## config.mk

```make
export PLATFORM = ihp-sg13g2
export DESIGN_NAME = alu_writeback_unit_flat
export DESIGN_NICKNAME = d
export VERILOG_FILES = /design/src/rtl/alu_wb_if.sv /design/src/rtl/alu_writeback_unit.sv /design/src/flat_wrapper.sv
export SDC_FILE = /design/constraint.sdc
export NUM_CORES = 1
export LEC_CHECK = 0
export ABC_AREA = 1
export BUFFER_PORTS_ARGS = -buffer_cell sg13g2_buf_2
export CAP_MARGIN = 10
export CORE_MARGIN = 18
export CORE_UTILIZATION = 49
export CTS_CLUSTER_DIAMETER = 120
export DETAILED_ROUTE_END_ITERATION = 8
export GPL_TIMING_DRIVEN = 0
export PLACE_DENSITY = 0.88
export SETUP_SLACK_MARGIN = 0.05
export SYNTH_ARGS = -nofsm -noshare
export SYNTH_HDL_FRONTEND = slang
export SYNTH_SLANG_ARGS = --single-unit
```

## constraint.sdc

```tcl
create_clock -name clk -period 0.95 [get_ports clk]
set_input_delay 0 -clock clk [delete_from_list [all_inputs] [get_ports clk]]
set_output_delay 0 -clock clk [all_outputs]
set_load 0.02 [all_outputs]
```

## src/rtl/alu_wb_if.sv

```systemverilog
// Interface bundling the ALU-result intake and register-file writeback signals of alu_writeback_unit.
`timescale 1ns/1ps
interface alu_wb_if #(
  parameter int DATA_W = 16,
  parameter int OPC_W  = 6,
  parameter int ADDR_W = 4
);
  logic              in_valid;
  logic              in_ready;
  logic [DATA_W-1:0] in_result;
  logic [OPC_W-1:0]  in_opcode;
  logic [ADDR_W-1:0] in_dest;
  logic              in_z;
  logic              in_n;
  logic              in_c;
  logic              in_o;
  logic              wb_valid;
  logic              wb_ready;
  logic [DATA_W-1:0] wb_data;
  logic [ADDR_W-1:0] wb_addr;
  logic [3:0]        flags_q;
  logic              illegal_op;

  modport slave (
    input  in_valid, in_result, in_opcode, in_dest, in_z, in_n, in_c, in_o, wb_ready,
    output in_ready, wb_valid, wb_data, wb_addr, flags_q, illegal_op
  );

  modport master (
    output in_valid, in_result, in_opcode, in_dest, in_z, in_n, in_c, in_o, wb_ready,
    input  in_ready, wb_valid, wb_data, wb_addr, flags_q, illegal_op
  );
endinterface

```

## src/rtl/alu_writeback_unit.sv

```systemverilog
// ALU writeback stage: architectural flag register plus a DEPTH-entry register-write FIFO.
// Optional macro WB_FLAG_FWD_EN adds the combinational flags_fwd output.
`timescale 1ns/1ps
module alu_writeback_unit #(
  parameter int DATA_W = 16,
  parameter int OPC_W  = 6,
  parameter int ADDR_W = 4,
  parameter int DEPTH  = 2
) (
  input  logic clk,
  input  logic rst_n,
  alu_wb_if.slave bus
`ifdef WB_FLAG_FWD_EN
  ,
  output logic [3:0] flags_fwd
`endif
);
  localparam int PTR_W = $clog2(DEPTH);
  localparam int CNT_W = PTR_W + 1;

  localparam logic [OPC_W-1:0] OP_LO  = OPC_W'(6'b001010);
  localparam logic [OPC_W-1:0] OP_HI  = OPC_W'(6'b011011);
  localparam logic [OPC_W-1:0] OP_MOV = OPC_W'(6'b010000);
  localparam logic [OPC_W-1:0] OP_CMP = OPC_W'(6'b011000);
  localparam logic [OPC_W-1:0] OP_TST = OPC_W'(6'b011001);

  function automatic logic is_alu(input logic [OPC_W-1:0] op);
    return (op >= OP_LO) && (op <= OP_HI);
  endfunction

  function automatic logic is_write(input logic [OPC_W-1:0] op);
    return is_alu(op) && (op != OP_CMP) && (op != OP_TST);
  endfunction

  function automatic logic is_flag(input logic [OPC_W-1:0] op);
    return is_alu(op) && (op != OP_MOV);
  endfunction

  logic [DATA_W-1:0] mem_data [DEPTH];
  logic [ADDR_W-1:0] mem_addr [DEPTH];
  logic [PTR_W-1:0]  wr_ptr;
  logic [PTR_W-1:0]  rd_ptr;
  logic [CNT_W-1:0]  count;
  logic [3:0]        flags_r;
  logic              illegal_r;

  logic       accept;
  logic       push;
  logic       pop;
  logic       flag_upd;
  logic [3:0] in_flags;

  // Handshake decode from registered state only; in_ready never depends on wb_ready.
  assign bus.in_ready = (count < CNT_W'(DEPTH));
  assign bus.wb_valid = (count != '0);
  assign accept       = bus.in_valid && bus.in_ready;
  assign push         = accept && is_write(bus.in_opcode);
  assign flag_upd     = accept && is_flag(bus.in_opcode);
  assign pop          = bus.wb_valid && bus.wb_ready;
  assign in_flags     = {bus.in_z, bus.in_n, bus.in_c, bus.in_o};

  assign bus.wb_data    = mem_data[rd_ptr];
  assign bus.wb_addr    = mem_addr[rd_ptr];
  assign bus.flags_q    = flags_r;
  assign bus.illegal_op = illegal_r;

`ifdef WB_FLAG_FWD_EN
  assign flags_fwd = flag_upd ? in_flags : flags_r;
`endif

  // FIFO pointers, occupancy and entry storage
  always_ff @(posedge clk) begin
    if (!rst_n) begin
      wr_ptr <= '0;
      rd_ptr <= '0;
      count  <= '0;
      for (int i = 0; i < DEPTH; i++) begin
        mem_data[i] <= '0;
        mem_addr[i] <= '0;
      end
    end else begin
      if (push) begin
        mem_data[wr_ptr] <= bus.in_result;
        mem_addr[wr_ptr] <= bus.in_dest;
        wr_ptr           <= wr_ptr + PTR_W'(1);
      end
      if (pop) begin
        rd_ptr <= rd_ptr + PTR_W'(1);
      end
      case ({push, pop})
        2'b10:   count <= count + CNT_W'(1);
        2'b01:   count <= count - CNT_W'(1);
        default: count <= count;
      endcase
    end
  end

  // Architectural flags and the illegal-opcode pulse
  always_ff @(posedge clk) begin
    if (!rst_n) begin
      flags_r   <= '0;
      illegal_r <= 1'b0;
    end else begin
      if (flag_upd) begin
        flags_r <= in_flags;
      end
      illegal_r <= accept && !is_alu(bus.in_opcode);
    end
  end
endmodule

```

## src/flat_wrapper.sv

```systemverilog
// flat-port wrapper written by rule: the top's interface ports become plain ports
module alu_writeback_unit_flat 
#(
  parameter int DATA_W = 16,
  parameter int OPC_W  = 6,
  parameter int ADDR_W = 4,
  parameter int DEPTH  = 2
)
  (clk, rst_n, bus_in_valid, bus_in_result, bus_in_opcode, bus_in_dest, bus_in_z, bus_in_n, bus_in_c, bus_in_o, bus_wb_ready, bus_in_ready, bus_wb_valid, bus_wb_data, bus_wb_addr, bus_flags_q, bus_illegal_op);
  alu_wb_if #(.DATA_W(DATA_W), .OPC_W(OPC_W), .ADDR_W(ADDR_W)) bus_i ();
  input  logic clk;
  input  logic rst_n;
  input wire logic [$bits(bus_i.in_valid)-1:0] bus_in_valid;
  input wire logic [$bits(bus_i.in_result)-1:0] bus_in_result;
  input wire logic [$bits(bus_i.in_opcode)-1:0] bus_in_opcode;
  input wire logic [$bits(bus_i.in_dest)-1:0] bus_in_dest;
  input wire logic [$bits(bus_i.in_z)-1:0] bus_in_z;
  input wire logic [$bits(bus_i.in_n)-1:0] bus_in_n;
  input wire logic [$bits(bus_i.in_c)-1:0] bus_in_c;
  input wire logic [$bits(bus_i.in_o)-1:0] bus_in_o;
  input wire logic [$bits(bus_i.wb_ready)-1:0] bus_wb_ready;
  output wire logic [$bits(bus_i.in_ready)-1:0] bus_in_ready;
  output wire logic [$bits(bus_i.wb_valid)-1:0] bus_wb_valid;
  output wire logic [$bits(bus_i.wb_data)-1:0] bus_wb_data;
  output wire logic [$bits(bus_i.wb_addr)-1:0] bus_wb_addr;
  output wire logic [$bits(bus_i.flags_q)-1:0] bus_flags_q;
  output wire logic [$bits(bus_i.illegal_op)-1:0] bus_illegal_op;
  assign bus_i.in_valid = bus_in_valid;
  assign bus_i.in_result = bus_in_result;
  assign bus_i.in_opcode = bus_in_opcode;
  assign bus_i.in_dest = bus_in_dest;
  assign bus_i.in_z = bus_in_z;
  assign bus_i.in_n = bus_in_n;
  assign bus_i.in_c = bus_in_c;
  assign bus_i.in_o = bus_in_o;
  assign bus_i.wb_ready = bus_wb_ready;
  assign bus_in_ready = bus_i.in_ready;
  assign bus_wb_valid = bus_i.wb_valid;
  assign bus_wb_data = bus_i.wb_data;
  assign bus_wb_addr = bus_i.wb_addr;
  assign bus_flags_q = bus_i.flags_q;
  assign bus_illegal_op = bus_i.illegal_op;
  alu_writeback_unit #(.DATA_W(DATA_W), .OPC_W(OPC_W), .ADDR_W(ADDR_W), .DEPTH(DEPTH)) u_core (.clk(clk), .rst_n(rst_n), .bus(bus_i));
endmodule
```

==> results of run 1 <==
## cells in the mapped netlist
library cell	count	area [um^2]
mux2_1	20	363
inv_1	32	174
o21ai_1	26	236
a21oi_1	8	72.6
nor2b_1	1	9.07
nand2_2	39	425
nand4_1	1	10.9
dfrbpq_1	50	2450
tiehi	1	7.26
nand2b_1	1	9.07
nand2b_2	1	14.5
nor4_1	1	10.9
buf_2	4	36.3
nor2_1	5	36.3
buf_8	7	165
xor2_1	1	14.5
nand2_1	28	203
nor3_2	1	16.3
inv_4	1	10.9
buf_1	3	21.8
nand3_1	27	245
nor2b_2	1	12.7
nor2_2	3	32.7
## critical path, stage by stage (launching register included)
cell	delay, ns
dfrbpq_2	0.20
nor2_2	0.06
nand3_1	0.09
buf_4	0.11
nor3_2	0.09
buf_8	0.11
inv_8	0.03
buf_8	0.07
buf_2	0.08
nand3_1	0.07
nand2_2	0.07
## routing by layer
metal / share of wire [%] / vias up / track usage [%]
Metal1: - / 1181 / -
Metal2: 54 / 1164 / 25.1
Metal3: 38 / 144 / 12.0
Metal4: 7.8 / 4 / 0.486
Metal5: 0.17 / - / 0
## cell families (layout without fill, tap and decap cells)
| group | count (synthesis) | after routing |
|---|---|---|
| compound gates | 34 | 34 |
| flops | 50 | 50 |
| xor+xnor | 1 | 1 |
| other cells | 1 | 50 |
| mux | 20 | 20 |
| simple gates | 109 | 109 |
| buf+inv | 47 | 176 |
## layout by cell type (no fill, tap or decap), types with 2 or more instances in the layout
cell type	instances
inv_1	35
nor2_2	4
dfrbpq_2	2
dfrbpq_1	48
nand2_1	25
buf_2	44
dlygate4sd3_1	27
buf_4	15
nand2_2	42
buf_8	34
tiehi	50
o21ai_1	26
buf_16	6
mux2_1	20
a21oi_1	8
buf_1	11
nor2_1	4
nand3_1	27
inv_2	2
## power breakdown
part           total (W)  internal, W  switching [W]
clock           0.000886     0.000381       0.000505
sequential       0.00309      0.00303      0.0000626
combinational    0.00123     0.000696       0.000529
## metrics by stage
step | area (um^2) | util (%) | setup TNS (ns) | std cells
2_1_floorplan | 4940 | - | -0.439 | 311
3_3_place_gp | 5470 | 60.3 | -4.02 | 370
3_5_place_dp | 5570 | 61.4 | -13.49 | 383
4_1_cts | 6530 | 72.0 | -1.90 | 432
5_1_grt | 6990 | 77.0 | -7.78 | 440
6_report | 6990 | 77.0 | -3.81 | 440
## final cells by class
type                    count  area [um^2]
multi-input cells         164         1730
clock buffers              10          138
clock inverters             6         32.7
flip-flops and latches     50         2450
plain buffers              14          305
fillers                   311         2080
tie cells                  50          363
repair buffers            113         1770
inverters                  33          201
## registers in the layout (all words and copies together) (netlist names), named ones only
name                   flops
u_core.count               2
u_core.bus.flags_q         4
u_core.mem_data           32
u_core.mem_addr            8
u_core.bus.illegal_op      1
u_core.rd_ptr              1
u_core.wr_ptr              1
## final timing paths
path | startpoint | endpoint | slack (ns)
setup / recovery | u_core.count[1] | u_core.mem_data[0][11] | -0.16
hold / removal | bus_wb_ready | u_core.rd_ptr | 0.04
setup reg to reg | u_core.count[1] | u_core.mem_data[0][11] | -0.16
hold reg to reg | u_core.mem_data[1][7] | u_core.mem_data[1][7] | 0.30
## repair_timing
| action | CTS | global route |
|---|---|---|
| cloned | 0 | 0 |
| endpoints found under the hold margin | 46 | 1 |
| pin swaps | 3 | 4 |
| setup buffers | 7 | 7 |
| endpoints found under the setup margin | 59 | 65 |
| hold buffers | 26 | 1 |
| gates resized for setup | 42 | 34 |
==> impl_metrics.json, run 1 <==
{
  "status": "finished with violations",
  "violations": "negative setup slack",
  "diodes": 0,
  "synth_compound_area_share_pct": 6.74,
  "ctsHtreeMaxLevel": 3,
  "post-route-drc-count": 0,
  "synth-simple-area-share_pct": 22.4,
  "cap_violations": 0,
  "gr-total-overflow": 0,
  "wl_um": 12500,
  "die_area_um2": 17600,
  "synth_comb_area_leader": "simple AND/OR/NAND/NOR gates",
  "power.leakage_nw": 212,
  "cp_max_fo": 3,
  "nWellTaps": 0,
  "clock_path_buffers": 2,
  "relSlewSlack_pct": 91.1,
  "drv_slew": 0,
  "dp_slack_ns": -0.449,
  "arrival_ns": 1.23,
  "cts_tree": "built",
  "cts.sinks": 50,
  "via_per_inst": 5.67,
  "hold_class": "input pin to flip-flop",
  "min_delay_path_depth": 4,
  "clock_skew_ns": 0.00503,
  "antenna_found_initial": 0,
  "ir_worst_vdd_mv": 22.3,
  "drive_gt1_share_pct": 35.0,
  "metal4_length_um": 975,
  "mappedNetlistArea_um2": 4580,
  "power.density_nw_per_um2": 744,
  "finalCritPeriodShare_pct": 117,
  "start_util_pct": 50.4,
  "fp-row-count": 25,
  "path_clk_slew_ns": 0.05,
  "ys_warn_count": 1,
  "place.port_buffers": 59,
  "cp-end-kind": "flip-flop",
  "design_power_total_w": 0.00520,
  "fp.dieH_um": 133,
  "rsz0062_at_grt": "yes",
  "wl_metal2_um": 6820,
  "core-area_um2": 9070,
  "grt_use_total_pct": 8.93,
  "cp-start-kind": "flip-flop",
  "synth.distinct_cells": 23,
  "synth_xor_area_share_pct": 0.317,
  "nNetsFinal": 469,
  "muxShareOfSynthArea_pct": 7.93,
  "period_minus_slack_ns": 1.11,
  "grt_pass1_vias": 2489,
  "holdWs_ns": 0.0365,
  "grt_pass1_wl_um": 17000,
  "routed-via-count": 2493,
  "die_w_um": 133,
  "grt_max_degree": 9,
  "drv_fanout": 0,
  "drt-wirelength-per-cell_um": 28.5,
  "setup_ws_ns": -0.163,
  "gp_congestion": 0.520,
  "dp_hpwl_um": 6980,
  "ys_seq_area_share_pct": 53.5,
  "crit_type": "flip-flop to flip-flop",
  "wl_metal3_um": 4720,
  "ant_nets": 0,
  "synth.avg_cell_area_um2": 17.5,
  "syn_inst": 262,
  "r2r_cells": 10,
  "finalHoldViolCount": 0,
  "cp.required_ns": 1.07,
  "dr.pass1.iters": 4,
  "ys_ff_latch": 50,
  "syn2layout_area_growth_pct": 52.7,
  "cts_buffers": 9,
  "insertion_delay_ns": 0.23,
  "io_pins": 61,
  "initialDrtViolationCount": 182,
  "maxClockFrequency_mhz": 898,
  "worst_pin_slew_ns": 0.222,
  "setup-violations-final": 43,
  "clock-root-buffer": "buf_4"
}
Note: power is estimated with default switching activity, not from simulation.
==> run 2: changes to the inputs <==
- HOLD_SLACK_MARGIN: default -> 0.1
==> run 2 against run 1 <==
The run still ends with negative setup slack unresolved. First-iteration DRC count increased by 32%. Fmax increased by 3.0%. Clock skew increased by 0.0021 ns. Sequential share of layout area about the same. Sequential cell count unchanged. Largest power group unchanged. Highest routed layer is now Metal4.
==> impl_metrics.json, run 2 (synthesis results as in run 1) <==
{
  "grtUsagemetal2_pct": 25.6,
  "worst_pin_slew_ns": 0.227,
  "final_common_cell": "tiehi",
  "rrSetupSlack_ns": -0.13,
  "drive_gt1_share_pct": 34.6,
  "top_register": "u_core.mem_data",
  "dr.pass1.iters": 4,
  "fp-row-count": 25,
  "cp-end-kind": "flip-flop",
  "start_util_pct": 50.4,
  "grt_pass1_vias": 2545,
  "wl_um": 12400,
  "arrival_ns": 1.20,
  "gp_congestion": 0.520,
  "core-area_um2": 9070,
  "path_clk_slew_ns": 0.05,
  "rsz0062_at_grt": "yes",
  "routed-via-count": 2488,
  "grt_max_degree": 9,
  "finalHoldViolCount": 0,
  "wl_metal2_um": 6700,
  "grt-busiest-layer": "Metal2",
  "hold_class": "input pin to flip-flop",
  "setup_ws_ns": -0.131,
  "initialDrtViolationCount": 241,
  "grt_pass1_wl_um": 17400,
  "holdWs_ns": 0.170,
  "wl_metal3_um": 4670,
  "rr_endpoint": "u_core.mem_data[0][11]",
  "place.port_buffers": 59,
  "drt-wirelength-per-cell_um": 28.1,
  "clock-root-buffer": "buf_4",
  "drv_fanout": 0,
  "cp-start-kind": "flip-flop",
  "insertion_delay_ns": 0.24,
  "diodes": 0,
  "relSlewSlack_pct": 91.0,
  "drv_slew": 0,
  "cts_buffers": 9,
  "gr-total-overflow": 0,
  "dp_hpwl_um": 6980,
  "grt_use_total_pct": 9.07,
  "power.density_nw_per_um2": 746,
  "period_minus_slack_ns": 1.08,
  "multi_input_area_um2": 1730,
  "die_area_um2": 17600,
  "ctsHtreeMaxLevel": 3,
  "cp_max_fo": 3,
  "ir_worst_vdd_mv": 11.4,
  "io_pins": 61,
  "r2r_start": "u_core.count[1]",
  "n_fill_cell": 316,
  "die_w_um": 133,
  "cap_violations": 0,
  "min_delay_path_depth": 4,
  "setup-violations-final": 43,
  "ff_latch_area_um2": 2450,
  "clock_skew_ns": 0.00708,
  "status": "finished with violations",
  "nNetsFinal": 471,
  "power.leakage_nw": 213,
  "cts.sinks": 50,
  "cp.required_ns": 1.07,
  "final_cell_mix": "tiehi (50), dfrbpq_1 (48), buf_2 (47)",
  "crit_type": "flip-flop to flip-flop",
  "r2r_cells": 10,
  "ant_nets": 0,
  "antenna_found_initial": 0,
  "post-route-util_pct": 76.9,
  "maxClockFrequency_mhz": 925,
  "post-route-drc-count": 0,
  "metal4_length_um": 1040,
  "syn2layout_area_growth_pct": 52.5,
  "gr-usage-metal3_pct": 12.1,
  "cts_tree": "built",
  "via_per_inst": 5.63,
  "fp.dieH_um": 133,
  "violations": "negative setup slack",
  "finalCritPeriodShare_pct": 114,
  "clock_path_buffers": 2,
  "hold_path_end": "u_core.mem_data[0][1]",
  "min_from": "rst_n",
  "nWellTaps": 0,
  "largest_register_ffs": 32,
  "metal4_usage_pct": 0.432
}
[run 2: cell count changes in the layout (fill, tap and decap cells not counted)]
cell / previous run / this run
buf_2: 44 / 47
buf_4: 15 / 12
dlygate4sd3_1: 27 / 29
buf_16: 6 / 5
buf_8: 34 / 35
inv_1: 35 / 36
inv_2: 2 / 1
[run 2: stage by stage]
| stage | instances | worst slack [ns] | setup TNS, ns | total power [W] | cell area [um^2] |
|---|---|---|---|---|---|
| 2_1_floorplan | 311 | -0.0227 | -0.439 | 0.00361 | 4940 |
| 3_3_place_gp | 370 | -0.146 | -4.02 | 0.00382 | 5470 |
| 3_5_place_dp | 383 | -0.449 | -13.49 | 0.00387 | 5570 |
| 4_1_cts | 435 | -0.0710 | -1.89 | 0.00494 | 6580 |
| 5_1_grt | 442 | -0.213 | -7.21 | 0.00538 | 6980 |
| 6_report | 442 | -0.131 | -3.72 | 0.00520 | 6980 |
[run 2: worst max path at each step]
stage / from / endpoint / slack, ns / cells past startpoint
after global placement: bus_in_opcode[3] / u_core.mem_data[0][0] / -0.15 / 10
after detailed placement: bus_in_opcode[3] / u_core.mem_data[0][10] / -0.45 / 10
final: u_core.count[1] / u_core.mem_data[0][11] / -0.13 / 10
after CTS: u_core.count[1] / u_core.mem_data[1][15] / -0.07 / 8
after global routing: u_core.count[1] / u_core.mem_data[0][6] / -0.21 / 10
after floorplan: u_core.count[1] / u_core.mem_addr[0][2] / -0.02 / 7
[run 2: critical path: stages (launching register included)]
cell and delay (ns):
dfrbpq_2 0.20, nor2_2 0.06, nand3_1 0.09, buf_4 0.11, nor3_2 0.09, buf_8 0.11
inv_8 0.03, buf_8 0.07, buf_2 0.08, nand3_1 0.06, nand2_2 0.06
[run 2: report_power, final]
group	internal, W	switching, W	total, W
combinational	0.000710	0.000524	0.00123
clock	0.000381	0.000502	0.000883
sequential	0.00303	0.0000604	0.00309
[run 2: layout make-up]
cell class	instances	share of cell area [%]
sequential	50	35.1
timing repair buffer	115	25.9
multi-input combinational	164	24.7
tie	50	5.20
buffer	14	3.69
inverter	33	2.86
clock buffer	10	1.98
clock inverter	6	0.468
[run 2: timing repair]
| action | 4_1_cts | 5_1_grt |
|---|---|---|
| setup buffers | 7 | 7 |
| hold buffers | 29 | 0 |
| setup endpoints to repair | 59 | 64 |
| gates resized for setup | 42 | 31 |
| pin swaps | 3 | 3 |
| hold endpoints to repair | 48 | 0 |
[run 2: layer usage]
layer,share of wire (%),vias up
Metal5,0,-
Metal4,8.4,0
Metal3,38,128
Metal2,54,1169
Metal1,-,1191
==> run 3: changes to the inputs <==
- BUFFER_PORTS_ARGS: -buffer_cell sg13g2_buf_2 -> default
- CORE_UTILIZATION: 49 -> 52
- CTS_BUF_LIST: default -> sg13g2_buf_16
- DONT_BUFFER_PORTS: default -> 1
- PLACE_DENSITY: 0.88 -> 0.84
- SLEW_MARGIN: default -> 20
==> run 3 against run 2 <==
The run still ends with negative setup slack unresolved. Largest power group unchanged. Total power grew 16%. Via count fell by 16%. Hold slack got worse by 0.096 ns. Sequential cell count unchanged. Sequential power about the same. Largest cell class unchanged. Core utilization is 1.5 points higher. Global-route usage is 0.90 points lower. Final cell count shrank 13%. Count of clock-buffer cells in the layout down 1.
==> impl_metrics.json, run 3 (synthesis results as in run 1) <==
{
  "min_from": "rst_n",
  "gp_congestion": 0.520,
  "cap_violations": 0,
  "syn2layout_area_growth_pct": 44.8,
  "fp-row-count": 24,
  "gr-total-overflow": 0,
  "nWellTaps": 0,
  "clock_skew_ns": 0.00331,
  "worst_pin_slew_ns": 0.207,
  "clock_path_buffers": 2,
  "fin_area_um2": 6630,
  "design_power_total_w": 0.00605,
  "post-route-util_pct": 78.5,
  "io_pins": 61,
  "crit_type": "flip-flop to flip-flop",
  "cp-end-kind": "flip-flop",
  "initialDrtViolationCount": 121,
  "insertion_delay_ns": 0.16,
  "holdWs_ns": 0.0737,
  "cts_hold_buffers": 28,
  "power.density_nw_per_um2": 913,
  "antenna_found_initial": 0,
  "core-area_um2": 8450,
  "top_register": "u_core.mem_data",
  "grt_pass1_vias": 2217,
  "die_area_um2": 16800,
  "ir_worst_vdd_mv": 11.5,
  "setup-violations-final": 43,
  "cp-start-kind": "flip-flop",
  "maxClockFrequency_mhz": 917,
  "wl_um": 9820,
  "drv_fanout": 0,
  "period_minus_slack_ns": 1.09,
  "drv_slew": 0,
  "power.leakage_nw": 184,
  "dp_slack_ns": -0.474,
  "grt_max_degree": 9,
  "largest_register_ffs": 32,
  "cts_tree": "built",
  "ant_nets": 0,
  "arrival_ns": 1.13,
  "ctsHtreeMaxLevel": 3,
  "dp_hpwl_um": 6490,
  "final_common_cell": "nand2_2",
  "drive_gt1_share_pct": 29.3,
  "die_w_um": 130,
  "cp-startpoint": "u_core.count[1]",
  "via_per_inst": 5.43,
  "rsz0062_at_grt": "yes",
  "grt_use_total_pct": 8.17,
  "clock-root-buffer": "buf_16",
  "final_cell_mix": "nand2_2 (58), tiehi (50), dfrbpq_1 (49)",
  "cts.sinks": 50,
  "dr.pass1.iters": 4,
  "path_clk_slew_ns": 0.02,
  "grt_pass1_wl_um": 15000,
  "start_util_pct": 54.2,
  "setup_ws_ns": -0.140,
  "place_area_um2": 5030,
  "fp.dieH_um": 130,
  "nNetsFinal": 416,
  "routed-via-count": 2097,
  "hold_class": "input pin to flip-flop",
  "drt-wirelength-per-cell_um": 25.4,
  "r2r_start": "u_core.count[1]",
  "relSlewSlack_pct": 91.7,
  "violations": "negative setup slack",
  "diodes": 0,
  "status": "finished with violations",
  "place.port_buffers": 0,
  "post-route-drc-count": 0,
  "cp_max_fo": 3,
  "finalCritPeriodShare_pct": 115,
  "cts_buffers": 9,
  "finalHoldViolCount": 0,
  "cp.required_ns": 0.99
}
[run 3: cell types whose count changed in the layout (fill, tap and decap cells not counted), moves of 3 or more]
cell,before,now
buf_8,35,19
nand2_1,25,9
nand2_2,42,58
buf_16,5,16
buf_4,12,2
buf_1,11,14
buf_2,47,4
[run 3: final timing paths]
kind         slack, ns  cells after the start                      to
min               0.07                      3           u_core.wr_ptr
max reg2reg      -0.14                     10         u_core.count[1]
min reg2reg       0.28                      2  u_core.mem_data[1][14]
max              -0.14                     10         u_core.count[1]
[run 3: stage by stage]
step,setup TNS [ns],instances
after floorplan,-0.439,311
after global placement,-4.15,311
after detailed placement,-13.68,324
after CTS,-1.87,383
after global routing,-6.68,386
final,-3.86,386
[run 3: what timing repair did]
item	CTS	global route
pin swaps	11	12
setup buffers	16	5
endpoints found under the hold margin	48	1
endpoints found under the setup margin	61	65
resized for setup	69	10
[run 3: report_power, final]
group,internal (W),switching (W)
Sequential,0.00305,0.0000649
Combinational,0.000474,0.000443
Clock,0.00139,0.000631
Total,0.00491,0.00114
[run 3: metal layers]
layer | wire [um] | vias up | share of wire (%) | GRT usage [%]
Metal1 | - | 1085 | - | -
Metal2 | 5510 | 939 | 56 | 21.9
Metal3 | 3790 | 71 | 39 | 11.6
Metal4 | 518 | 2 | 5.3 | 0.580
Metal5 | 0 | - | 0 | 0
[run 3: worst max-delay path, stage by stage (launching register included)]
cell and delay [ns]:
dfrbpq_2 0.18, buf_1 0.08, buf_8 0.08, inv_4 0.04, nand2_2 0.10, nand2_2 0.06
nand4_1 0.14, buf_2 0.12, buf_1 0.07, nand3_1 0.04, a21oi_1 0.06
[run 3: cell type report]
class | instances | area (um^2)
fill | 308 | 1820
multi-input combinational | 164 | 1790
sequential | 50 | 2450
clock inverter | 6 | 32.7
tie | 50 | 363
buffer | 14 | 283
inverter | 33 | 196
timing repair buffer | 60 | 1110
clock buffer | 9 | 408
